`src/rtl/mem_stage.sv`:
```
// mem_stage -- MEM pipeline stage: drives one word-wide bus transaction per
// load/store and returns the extended load result.
//
// Build option: define MEM_MISALIGN_CHECK_EN to flag misaligned LW/SW and
// LH/LHU/SH as address errors (adel/ades) instead of issuing them.
//
// Ports
//   clk, reset                 clock, async active-low reset
//   valid_in, mem_op           EX/MEM slot live flag and memory opcode
//   addr, wdata                effective address and store data
//   bus_rdata, bus_ack         memory read word and completion strobe
//   bus_req, bus_we            request strobe and write flag
//   bus_addr, bus_wdata        word-aligned address and lane-placed data
//   bus_be                     byte enables (bit i = byte lane i)
//   load_data                  extended load result, valid while done=1
//   done, bus_err              completion pulse and timeout pulse
//   stall                      freeze IF/ID/EX and the EX/MEM register
//   adel, ades                 load/store address-error flags
module mem_stage #(
    parameter int TIMEOUT_CYCLES = 255
) (
    input  logic        clk,
    input  logic        reset,
    input  logic        valid_in,
    input  logic [3:0]  mem_op,
    input  logic [31:0] addr,
    input  logic [31:0] wdata,
    input  logic [31:0] bus_rdata,
    input  logic        bus_ack,
    output logic        bus_req,
    output logic        bus_we,
    output logic [31:0] bus_addr,
    output logic [31:0] bus_wdata,
    output logic [3:0]  bus_be,
    output logic [31:0] load_data,
    output logic        done,
    output logic        bus_err,
    output logic        stall,
    output logic        adel,
    output logic        ades
);

    localparam logic [3:0] OP_LW  = 4'd1;
    localparam logic [3:0] OP_LH  = 4'd2;
    localparam logic [3:0] OP_LHU = 4'd3;
    localparam logic [3:0] OP_LB  = 4'd4;
    localparam logic [3:0] OP_LBU = 4'd5;
    localparam logic [3:0] OP_SW  = 4'd6;
    localparam logic [3:0] OP_SH  = 4'd7;
    localparam logic [3:0] OP_SB  = 4'd8;

    // Counter value seen in the last permitted WAIT cycle.
    localparam logic [7:0] TO_LAST = 8'(TIMEOUT_CYCLES - 1);

    typedef enum logic [1:0] {S_IDLE, S_WAIT, S_DONE} state_t;

    state_t      state_q, state_d;
    logic [7:0]  wait_cnt;
    logic [3:0]  op_q;
    logic [1:0]  lo_q;
    logic [31:0] load_q;
    logic        err_q;

    logic        is_load, is_store, active, misaligned, start, timeout;
    logic [3:0]  be_d;
    logic [31:0] wdata_d;

    // Select and extend the addressed byte/halfword of the returned word.
    // Stores return zero so load_data never shows stale bus data.
    function automatic logic [31:0] extract(input logic [3:0] op,
                                            input logic [1:0] lo,
                                            input logic [31:0] w);
        logic [7:0]  b;
        logic [15:0] h;
        b = w[{lo, 3'b000} +: 8];
        h = lo[1] ? w[31:16] : w[15:0];
        case (op)
            OP_LW:   extract = w;
            OP_LH:   extract = {{16{h[15]}}, h};
            OP_LHU:  extract = {16'h0000, h};
            OP_LB:   extract = {{24{b[7]}}, b};
            OP_LBU:  extract = {24'h000000, b};
            default: extract = 32'h0;
        endcase
    endfunction

    always_comb begin
        is_load  = (mem_op >= OP_LW) && (mem_op <= OP_LBU);
        is_store = (mem_op >= OP_SW) && (mem_op <= OP_SB);
        active   = valid_in && (is_load || is_store);
`ifdef MEM_MISALIGN_CHECK_EN
        misaligned = (((mem_op == OP_LW) || (mem_op == OP_SW)) && (addr[1:0] != 2'b00)) ||
                     (((mem_op == OP_LH) || (mem_op == OP_LHU) || (mem_op == OP_SH)) && addr[0]);
`else
        misaligned = 1'b0;
`endif
    end

    // Lane placement; misaligned words (check disabled) simply use lane 0.
    always_comb begin
        be_d    = 4'b1111;
        wdata_d = wdata;
        case (mem_op)
            OP_SH: begin
                be_d    = addr[1] ? 4'b1100 : 4'b0011;
                wdata_d = {2{wdata[15:0]}};
            end
            OP_SB: begin
                be_d    = 4'b0001 << addr[1:0];
                wdata_d = {4{wdata[7:0]}};
            end
            default: ;
        endcase
    end

    assign start   = (state_q == S_IDLE) && active && !misaligned;
    assign timeout = (state_q == S_WAIT) && !bus_ack && (wait_cnt == TO_LAST);

    assign stall     = active && (state_q != S_DONE) && !misaligned;
    assign adel      = reset && active && is_load  && misaligned;
    assign ades      = reset && active && is_store && misaligned;
    assign done      = (state_q == S_DONE);
    assign bus_err   = err_q;
    assign load_data = load_q;

    always_comb begin
        state_d = state_q;
        case (state_q)
            S_IDLE: if (start) state_d = S_WAIT;
            // ack wins over a coincident timeout
            S_WAIT: if (bus_ack || timeout) state_d = S_DONE;
            S_DONE: state_d = S_IDLE;
            default: state_d = S_IDLE;
        endcase
    end

    always_ff @(posedge clk or negedge reset) begin
        if (!reset) state_q <= S_IDLE;
        else        state_q <= state_d;
    end

    always_ff @(posedge clk or negedge reset) begin
        if (!reset) begin
            wait_cnt  <= 8'h00;
            op_q      <= 4'h0;
            lo_q      <= 2'b00;
            load_q    <= 32'h0;
            err_q     <= 1'b0;
            bus_req   <= 1'b0;
            bus_we    <= 1'b0;
            bus_addr  <= 32'h0;
            bus_wdata <= 32'h0;
            bus_be    <= 4'h0;
        end else begin
            // bus_err is high exactly for the DONE cycle after a timeout
            err_q <= timeout;
            if (start) begin
                wait_cnt  <= 8'h00;
                op_q      <= mem_op;
                lo_q      <= addr[1:0];
                bus_req   <= 1'b1;
                bus_we    <= is_store;
                bus_addr  <= {addr[31:2], 2'b00};
                bus_wdata <= wdata_d;
                bus_be    <= be_d;
            end else if (state_q == S_WAIT) begin
                if (bus_ack) begin
                    bus_req <= 1'b0;
                    load_q  <= extract(op_q, lo_q, bus_rdata);
                end else if (timeout) begin
                    bus_req <= 1'b0;
                    load_q  <= 32'h0;
                end else begin
                    wait_cnt <= wait_cnt + 8'd1;
                end
            end
        end
    end

endmodule

```
`config.mk`:
```
export PLATFORM = asap7
export DESIGN_NAME = mem_stage
export DESIGN_NICKNAME = d
export VERILOG_FILES = /design/src/rtl/mem_stage.sv
export SDC_FILE = /design/constraint.sdc
export NUM_CORES = 1
export LEC_CHECK = 0
export BUFFER_PORTS_ARGS = -buffer_cell BUFx4_ASAP7_75t_R
export CORE_UTILIZATION = 55
export CORNER = TC
export CTS_BUF_LIST = BUFx4_ASAP7_75t_R BUFx8_ASAP7_75t_R BUFx16f_ASAP7_75t_R
export DETAILED_ROUTE_END_ITERATION = 16
export PLACE_DENSITY = 0.86
export SLEW_MARGIN = 20
export SYNTH_ARGS = -nofsm -noshare
export SYNTH_HDL_FRONTEND = slang
export SYNTH_SLANG_ARGS = --single-unit
```
`constraint.sdc`:
```
# times in ps, capacitances in fF
create_clock -name clk -period 423 [get_ports clk]
set_input_delay 84.6 -clock clk [delete_from_list [all_inputs] [get_ports clk]]
set_output_delay 84.6 -clock clk [all_outputs]
set_load 0.5 [all_outputs]
```
==> summary.md, run 1 <==
| Metric | Value |
|---|---|
| Status | `complete, no violations` |
| Root Buffer | `BUFx4` |
| Top-area cell type share of the netlist area | `0.482` |
| Switch Pwr | `435 uW` |
| Period utilization | `0.827` |
| Power per Cell Area | `12000 nW/um2` |
| M3 WL | `1050 um` |
| Setup Buffers After CTS | `0` |
| Htree depth | `4` |
| Setup TNS | `0 ps` |
| Distinct cells, synth | `35` |
| # IOs | `211` |
| Avg Cell Area, Syn | `0.139 um2` |
| Crit path launch type | `input pin` |
| Area occupied by registers | `44.4 um2` |
| Worst clock skew | `5.62 ps` |
| Via density | `7.04` |
| Final number of setup-violating endpoints | `0` |
| Total GRT Usage | `0.122` |
| Critical path class | `input pin to output pin` |
| R2R Path End | `load_data[19]` |
| IO buf count | `206` |
| Post-synth top cells | `DFFASRHQNx1 (117), INVx1 (113), AO21x1 (92), AND3x1 (70), BUFx2 (42)` |
| Mapped Area | `92.0 um2` |
| Remaining antenna violation count | `0` |
| Final WS setup | `73.2 ps` |
| Cell count after synthesis | `661` |
| Yosys Warn Count | `1` |
| Pin count of the biggest net entering global routing | `76` |
| Final wirelength | `2230 um` |
| Unrepaired setup endpoints after global routing | `false` |
| Int Pwr | `1.07 mW` |
| Switching share of power | `0.289` |
| Share of cells above drive strength 1 | `0.323` |
| Die W | `14.9 um` |
| Hold WC Path Type | `input pin to asynchronous set/reset pin` |
| Seq/Total Area, Yosys | `0.482` |
| Final min period | `350 ps` |
| Slew headroom | `0.434` |
| Die span in y | `14.9 um` |
| Worst flop-to-flop path startpoint | `lo_q[1]` |
| Nets | `1071` |
| TritonCTS Buffers | `17` |
| First-pass detailed-route iteration total | `4` |
| Worst Path Max Fanout | `8` |
| Hold-fix buffers at CTS | `1` |
| Antenna cells | `0` |
| Actual slew at the worst max-slew pin | `181 ps` |
| Layout area overhead | `36.0%` |
| Clk buf depth | `2` |
| Gpl congestion | `0.602` |
| Peak VDD IR | `4070 uV` |
| Pre-CTS WS | `73.7 ps` |
| FF+latch count, synth | `117` |
| CP required | `338 ps` |
| Arrival time worst endpoint | `265 ps` |
| FFs w/ async S/R, synth | `1.00` |
| Initial Util | `0.564` |
| Footprint of the multi-input gates | `38.7 um2` |
| First-pass GRT wire length | `3510 um` |
| # placed instances | `1041` |
| Dpl hpwl | `1620 um` |
| FF-to-FF path depth | `6` |
| Fmax | `2.86 GHz` |
| Residual DRC count | `0` |
| Setup crit end kind | `output pin` |
| Sequential power share | `0.320` |
| Clock power share | `0.317` |
| Largest cells by area after synthesis | `DFFASRHQNx1 (48%), AO21x1 (8.8%), AND3x1 (6.7%)` |
| Combinational share of power | `0.363` |
| Top layer in use | `M5` |
| Total Power | `1.50 mW` |
| Vias | `7556` |
| Max_cap viols | `0` |
| Fill cells | `807` |
| Most frequent cell after synthesis | `DFFASRHQNx1` |
| M4 WL | `379 um` |
| Die area | `223 um2` |
| Non-Filler Instances | `1073` |
| DRT M2 WL | `686 um` |
| Number of clock sinks | `117` |
| Fin. max-slew vios | `0` |
| Clock slew at reported path FFs | `13 ps` |
| PostCTS Resize Cnt | `0` |
| P_leak | `96.8 nW` |
| Number of cell rows | `47` |
| WL/cell | `2.08 um` |
| 1st-iter DRT viols | `188` |
| Clk Latency, worst-skew pair | `104 ps` |
| Final Hold Fails | `0` |
| Setup slack, reg-to-reg | `87 ps` |
| Core area | `163 um2` |
| Vias in the first global route | `7085` |
| Congestion Overflow GR | `0` |
| Ys flop type | `DFFASRHQNx1` |
| Area leader, netlist | `DFFASRHQNx1` |
| CTS tree | `built` |
-- cell type report --
class                           instances  area share
Clock buffer                           23      0.0502
Clock inverter                          8     0.00455
Tap cell                               94      0.0219
Multi-Input combinational cell        378       0.309
Tie cell                              121      0.0423
Timing Repair Buffer                  217       0.177
Inverter                              115      0.0404
Sequential cell                       117       0.355
-- power groups by stage --
| stage | clock, mW | sequential, mW | combinational, mW |
|---|---|---|---|
| after CTS | 0.479 | 0.481 | 0.549 |
| after global routing | 0.491 | 0.486 | 0.573 |
| after detailed placement | 0 | 0.486 | 0.546 |
| after floorplan | 0 | 0.479 | 0.314 |
| final | 0.476 | 0.481 | 0.546 |
| after global placement | 0 | 0.484 | 0.542 |
-- layer usage --
metal  track usage  vias to the layer above
M7               0                        -
M6               0                        0
M5          0.0478                        0
M4          0.0688                      128
M3           0.230                      696
M2           0.258                     3980
M1               -                     2752
-- registers in the layout, indices dropped and copies added (netlist names), 2 cells and up --
register	cells
bus_addr	30
bus_be	4
bus_wdata	32
lo_q	2
load_data	32
op_q	4
state_q	2
wait_cnt	8
-- placed cells by master (no fill, tap or decap), types with 9 or more instances in the layout --
cell and count:
OR3x1 24, AO32x1 17, OA21x2 21, AO21x1 92, AOI21x1 12, AND3x1 70
NAND3x1 9, DFFASRHQNx1 117, TIEHIx1 117, AO22x1 16, BUFx4 207, BUFx16f 16
AND2x2 24, NAND2x1 31, INVx1 113
-- kinds of logic (layout without fill, tap and decap cells) --
kind of cell | count (synthesis) | count (layout) | synth area share
buffers and inverters | 164 | 363 | 0.0965
and+or+nand+nor | 174 | 174 | 0.175
xor gates and xnor gates | 3 | 3 | 0.00523
other | 2 | 121 | 0.000951
AOI/OAI and AO/OA | 201 | 201 | 0.240
DFF | 117 | 117 | 0.482
-- worst max path at each step --
stage / end / slack, ps / from / cells after the start
final: stall / 73 / mem_op[1] / 5
after detailed placement: stall / 74 / mem_op[1] / 5
after global routing: stall / 70 / mem_op[1] / 5
after floorplan: stall / 102 / mem_op[0] / 4
after global placement: stall / 75 / mem_op[1] / 5
after CTS: stall / 74 / mem_op[1] / 5
-- critical path, cell delays in order --
cell	delay, ps
BUFx4	25
OR3x1	40
XNOR2x2	43
OA211x2	45
BUFx4	26
-- through the flow --
step                hold slack, ps   util  area [um2]
floorplan                     55.1      -        97.2
global placement              57.0  0.725         118
detailed placement            57.5  0.725         118
CTS                           10.2  0.767         125
global route                  8.71  0.767         125
finish                        7.73  0.767         125
Note: power is estimated with default switching activity, not from simulation.
==> run 2, diff against run 1 <==
Settings changed: CORE_UTILIZATION 55 to 53, PLACE_DENSITY 0.86 to 0.84.
Clock period 423 ps to 350 ps, I/O delays scaled along.
==> summary.md, run 2 (synthesis results as in run 1) <==
| Metric | Value |
|---|---|
| Arrival time worst endpoint | `261 ps (-4 ps)` |
| WL/cell | `2.01 um (-3.3%)` |
| Pin count of the biggest net entering global routing | `54 (-29%)` |
| TritonCTS Buffers | `17 (unchanged)` |
| WHS | `4.60 ps (-3.13 ps)` |
| Status | `complete, no violations` |
| Period utilization | `0.946` |
| Congestion Overflow GR | `0 (unchanged)` |
| First-pass detailed-route iteration total | `4 (unchanged)` |
| Critical path, cell by cell | `INVx1 > OA211x2 > BUFx4` |
| Power per Cell Area | `14100 nW/um2 (+17%)` |
| M3 WL | `1020 um (-2.3%)` |
| Slew headroom | `0.551 (+0.118)` |
| CP top delay family | `flip-flops` |
| # IOs | `211 (unchanged)` |
| Sequential power share | `0.326 (+0.006)` |
| Post-place instance area | `119 um2 (+0.91%)` |
| Dpl hpwl | `1620 um (-0.42%)` |
| Final number of setup-violating endpoints | `0 (unchanged)` |
| Die span in y | `15.2 um (+1.6%)` |
| Vias in the first global route | `7204 (+1.7%)` |
| Final min period | `331 ps` |
| Crit-path slowest cell | `DFFASRHQNx1` |
| Antenna cells | `0 (unchanged)` |
| Root Buffer | `BUFx4` |
| Max_cap viols | `0 (unchanged)` |
| Remaining antenna violation count | `0 (unchanged)` |
| Setup Buffers After CTS | `0 (unchanged)` |
| IO buf count | `206 (unchanged)` |
| P_leak | `98.5 nW (+1.8%)` |
| Layout Utilization | `0.743 (-0.0238)` |
| Clock power share | `0.302 (-0.015)` |
| Crit path launch type | `flip-flop` |
| Unrepaired setup endpoints after global routing | `false` |
| Number of clock sinks | `117 (unchanged)` |
| Core area | `170 um2 (+4.3%)` |
| Fmax | `3.02 GHz` |
| Footprint of the multi-input gates | `38.7 um2 (unchanged)` |
| Layout area overhead | `37.4%` |
| Setup TNS | `0 ps (unchanged)` |
| Actual slew at the worst max-slew pin | `144 ps (-37.7 ps)` |
| 1st-iter DRT viols | `183 (-2.7%)` |
| Worst Path Max Fanout | `5 (-3)` |
| CP bufs+invs | `2 (unchanged)` |
| Fill cells | `869 (+7.7%)` |
| Total GRT Usage | `0.119 (-0.00276)` |
| Fin. max-slew vios | `0 (unchanged)` |
| Total Power | `1.78 mW (+19%)` |
| Clk Latency, worst-skew pair | `105 ps (about the same)` |
| Combinational share of power | `0.372 (+0.009)` |
| Final instance area | `126 um2 (+1.0%)` |
| Clock slew at reported path FFs | `13 ps (about the same)` |
| Final wirelength | `2210 um (-1.2%)` |
| Switch Pwr | `523 uW (+20%)` |
| Non-Filler Instances | `1096 (+2.1%)` |
| PostCTS Resize Cnt | `0 (unchanged)` |
| Peak VDD IR | `4400 uV (+8.2%)` |
| CTS tree | `built` |
| # placed instances | `1054 (+1.2%)` |
| Most frequent cells in the layout | `BUFx4 (209), DFFASRHQNx1 (117), TIEHIx1 (117)` |
| Share of cells above drive strength 1 | `0.337 (+0.0142)` |
| Switching share of power | `0.293 (+0.00434)` |
| CP required | `280 ps (-58 ps)` |
| Residual DRC count | `0 (unchanged)` |
| Int Pwr | `1.26 mW (+18%)` |
| Die area | `230 um2 (+3.3%)` |
| Nets | `1092 (+2.0%)` |
| Critical path class | `flip-flop to output pin` |
| DRT M2 WL | `709 um (+3.4%)` |
| Setup crit end kind | `output pin` |
| Final Hold Fails | `0 (unchanged)` |
| Hold WC Path Type | `input pin to flip-flop` |
| Initial Util | `0.541 (-0.0231)` |
| Clk buf depth | `2 (unchanged)` |
| Area occupied by registers | `44.4 um2 (unchanged)` |
| Pre-CTS WS | `27.2 ps (-46.5 ps)` |
| M4 WL | `357 um (-5.8%)` |
| Final WS setup | `18.8 ps (-54.3 ps)` |
| Vias | `7601 (+0.60%)` |
| Number of cell rows | `48 (+2.1%)` |
| First-pass GRT wire length | `3510 um (about the same)` |
| Largest stage delay, worst path | `71 ps (+27 ps)` |
| Commonest non-fill, non-tap cell in the layout | `BUFx4` |
| Die W | `15.2 um (+1.6%)` |
| Via density | `6.94 (-1.5%)` |
| Htree depth | `4 (unchanged)` |
| Gpl congestion | `0.604 (+0.38%)` |
| Worst clock skew | `6.67 ps (+1.05 ps)` |
-- run 2: worst min-delay path, stage by stage --
cell and delay [ps]:
BUFx4 21, AND3x1 14, AO21x1 17
-- run 2: what timing repair did --
item	CTS	global route
hold endpoints to repair	59	3
hold buffers	10	1
endpoints found under the setup margin	0	0
-- run 2: final timing paths --
kind | from | to | slack, ps | depth (start not counted)
worst max register to register | lo_q[1] | load_data[30] | 46 | 6
worst min register to register | load_data[20] | load_data[20] | 58 | 1
min in group asynchronous | reset | bus_err | 14 | 3
worst min-delay path | addr[20] | bus_addr[20] | 5 | 3
worst max-delay path | state_q[0] | stall | 19 | 3
max in group asynchronous | reset | bus_wdata[26] | 222 | 4
-- run 2: final cells by class --
cell class	count	area share
tap	96	0.0221
tie	121	0.0419
inverter	115	0.0400
clock buffer	20	0.0444
sequential	117	0.351
multi-input combinational	378	0.306
clock inverter	11	0.00577
timing repair buffer	238	0.189
-- run 2: routing by layer --
layer  global-route usage  part of all wire  vias to the layer above
M7                      0                 0                        -
M1                      -                 -                     2794
M3                  0.224              0.46                      639
M6                      0                 0                        0
M2                  0.257              0.32                     4036
M4                 0.0668              0.16                      132
M5                 0.0433             0.053                        0
-- run 2: power by group through the flow --
stage	logic [mW]	registers [mW]	clock network, mW
floorplan	0.379	0.579	0
global placement	0.659	0.585	0
global route	0.699	0.588	0.559
detailed placement	0.662	0.588	0
CTS	0.667	0.582	0.543
finish	0.663	0.582	0.539
==> run 3, diff against run 2 <==
Settings changed: CORE_UTILIZATION 53 to 55, CTS_BUF_LIST BUFx4_ASAP7_75t_R BUFx8_ASAP7_75t_R BUFx16f_ASAP7_75t_R to BUFx8_ASAP7_75t_R, PLACE_DENSITY 0.84 to 0.86.
==> summary.md, run 3 (synthesis results as in run 1) <==
| Metric | Value |
|---|---|
| Status | `complete, no violations` |
| Fin. max-slew vios | `0 (unchanged)` |
| Vias in the first global route | `7103 (-1.4%)` |
| Residual DRC count | `0 (unchanged)` |
| Pin count of the biggest net entering global routing | `54 (unchanged)` |
| Die area | `223 um2 (-3.2%)` |
| Unrepaired setup endpoints after global routing | `false` |
| Layout area overhead | `34.1%` |
| Final WS setup | `19.9 ps (+1.08 ps)` |
| Total GRT Usage | `0.123 (+0.00373)` |
| Initial Util | `0.564 (+0.0231)` |
| Core area | `163 um2 (-4.1%)` |
| PostCTS Resize Cnt | `0 (unchanged)` |
| CTS tree | `built` |
| Power per Cell Area | `13000 nW/um2 (-7.7%)` |
| First-pass detailed-route iteration total | `4 (unchanged)` |
| Final number of setup-violating endpoints | `0 (unchanged)` |
| Gpl congestion | `0.587 (-2.9%)` |
| Crit path launch type | `flip-flop` |
| Share of cells above drive strength 1 | `0.327 (-0.0104)` |
| 1st-iter DRT viols | `359 (+96%)` |
| Max_cap viols | `0 (unchanged)` |
| Final wirelength | `2240 um (+1.7%)` |
| IO buf count | `206 (unchanged)` |
| Final min period | `330 ps (-1.08 ps)` |
| Final Hold Fails | `0 (unchanged)` |
| Worst Path Max Fanout | `16 (+11)` |
| Worst flop-to-flop path startpoint | `lo_q[1]` |
| R2R Path End | `load_data[18]` |
| Global route hottest layer | `M2` |
| Fmax | `3.03 GHz (+0.33%)` |
| Clk Latency, worst-skew pair | `62 ps (-43 ps)` |
| Congestion Overflow GR | `0 (unchanged)` |
| Period utilization | `0.943 (-0.00309)` |
| Commonest non-fill, non-tap cell in the layout | `BUFx4` |
| Setup TNS | `0 ps (unchanged)` |
| Nets | `1077 (-1.4%)` |
| Peak VDD IR | `3700 uV (-16%)` |
| Dpl hpwl | `1680 um (+3.9%)` |
| Hold WC Path Type | `input pin to asynchronous set/reset pin` |
| Largest stage delay, worst path | `82 ps (+10 ps)` |
| Hold-fix buffers at CTS | `0 (-10)` |
| Htree depth | `4 (unchanged)` |
| Antenna cells | `0 (unchanged)` |
| P_leak | `93.9 nW (-4.7%)` |
| Routing usage on M4 | `0.0690 (+0.00221)` |
| Die W | `14.9 um (-1.6%)` |
| Number of clock sinks | `117 (unchanged)` |
| Post-place instance area | `119 um2 (-0.20%)` |
| Total Power | `1.61 mW (-9.9%)` |
| WL/cell | `2.08 um (+3.2%)` |
| Actual slew at the worst max-slew pin | `186 ps (+42.5 ps)` |
| Vias | `7563 (-0.50%)` |
| Setup Buffers After CTS | `0 (unchanged)` |
| Final instance area | `123 um2 (-2.4%)` |
| Clock slew at reported path FFs | `15 ps (about the same)` |
| Arrival time worst endpoint | `385 ps (+124 ps)` |
| Critical path, cell by cell | `BUFx3 > AND2x2 > AO21x1 > AOI22x1 > AND3x1 > OAI22x1` |
| Crit-path slowest cell | `AOI22x1` |
| Die span in y | `14.9 um (-1.6%)` |
| Root Buffer | `BUFx8` |
| # IOs | `211 (unchanged)` |
| Fill cells | `854 (-1.7%)` |
| Layout Utilization | `0.756 (+0.0131)` |
| FF-to-FF path depth | `6 (unchanged)` |
| Non-Filler Instances | `1080 (-1.5%)` |
| Most frequent cells in the layout | `BUFx4 (206), DFFASRHQNx1 (117), TIEHIx1 (117)` |
| Critical path class | `flip-flop to flip-flop` |
| WHS | `17.2 ps (+12.6 ps)` |
| Pre-CTS WS | `26.9 ps (-0.258 ps)` |
| Clk buf depth | `2 (unchanged)` |
| M3 usage | `0.231 (+0.00664)` |
| Setup slack, reg-to-reg | `20 ps (-27 ps)` |
| First-pass GRT wire length | `3530 um (+0.63%)` |
| # placed instances | `1048 (-0.57%)` |
| Setup crit end kind | `flip-flop` |
| CP required | `405 ps (+125 ps)` |
| Number of cell rows | `47 (-2.1%)` |
| M2 usage in global routing | `0.268 (+0.0112)` |
| Slew headroom | `0.419 (-0.133)` |
| Via density | `7.00 (+0.97%)` |
| Worst clock skew | `3.99 ps (-2.68 ps)` |
| TritonCTS Buffers | `17 (unchanged)` |
| Remaining antenna violation count | `0 (unchanged)` |
run 3: cell count changes in the layout (fill, tap and decap cells not counted), moves of 2 or more:
cell	change
INVx2	-4
BUFx16f	-16
BUFx2	-11
INVx4	+3
BUFx8	+18
BUFx4	-3
BUFx3	-6
INVx5	+2
run 3: metal layers:
| layer | up-vias | wire length [um] |
|---|---|---|
| M2 | 3962 | 724 |
| M5 | 0 | 109 |
| M4 | 122 | 360 |
| M6 | 0 | 0 |
| M3 | 714 | 1050 |
| M7 | - | 0 |
| M1 | 2765 | - |
run 3: report_power, final:
part	total [mW]	internal, mW	switching [mW]	leakage [nW]
clock network	0.364	0.198	0.166	5.64
registers	0.580	0.521	0.0590	19.6
logic	0.663	0.384	0.279	68.6
total	1.61	1.10	0.504	93.9
run 3: worst max path at each step:
stage | from | end | slack (ps) | cells past startpoint
4_1_cts | lo_q[1] | load_data[16] | 24 | 6
6_report | lo_q[1] | load_data[18] | 20 | 6
5_1_grt | lo_q[1] | load_data[30] | 13 | 5
2_1_floorplan | mem_op[0] | stall | 58 | 4
3_5_place_dp | lo_q[1] | load_data[17] | 27 | 6
3_3_place_gp | mem_op[1] | stall | 29 | 5
run 3: worst max-delay path, delay by kind of cell (launching register included):
kind            cells  cell delay, ps
compound gates      3             120
buf+inv             1              39
flops               1              79
simple gates        2              76
run 3: area by class of cell:
class,count,area [um2],share of cell area
sequential,117,44.4,0.360
tap,94,2.74,0.0222
tie,121,5.29,0.0429
clock buffer,19,3.32,0.0270
inverter,115,5.06,0.0410
multi-input combinational,378,38.7,0.313
timing repair buffer,223,22.9,0.186
clock inverter,13,1.01,0.00816
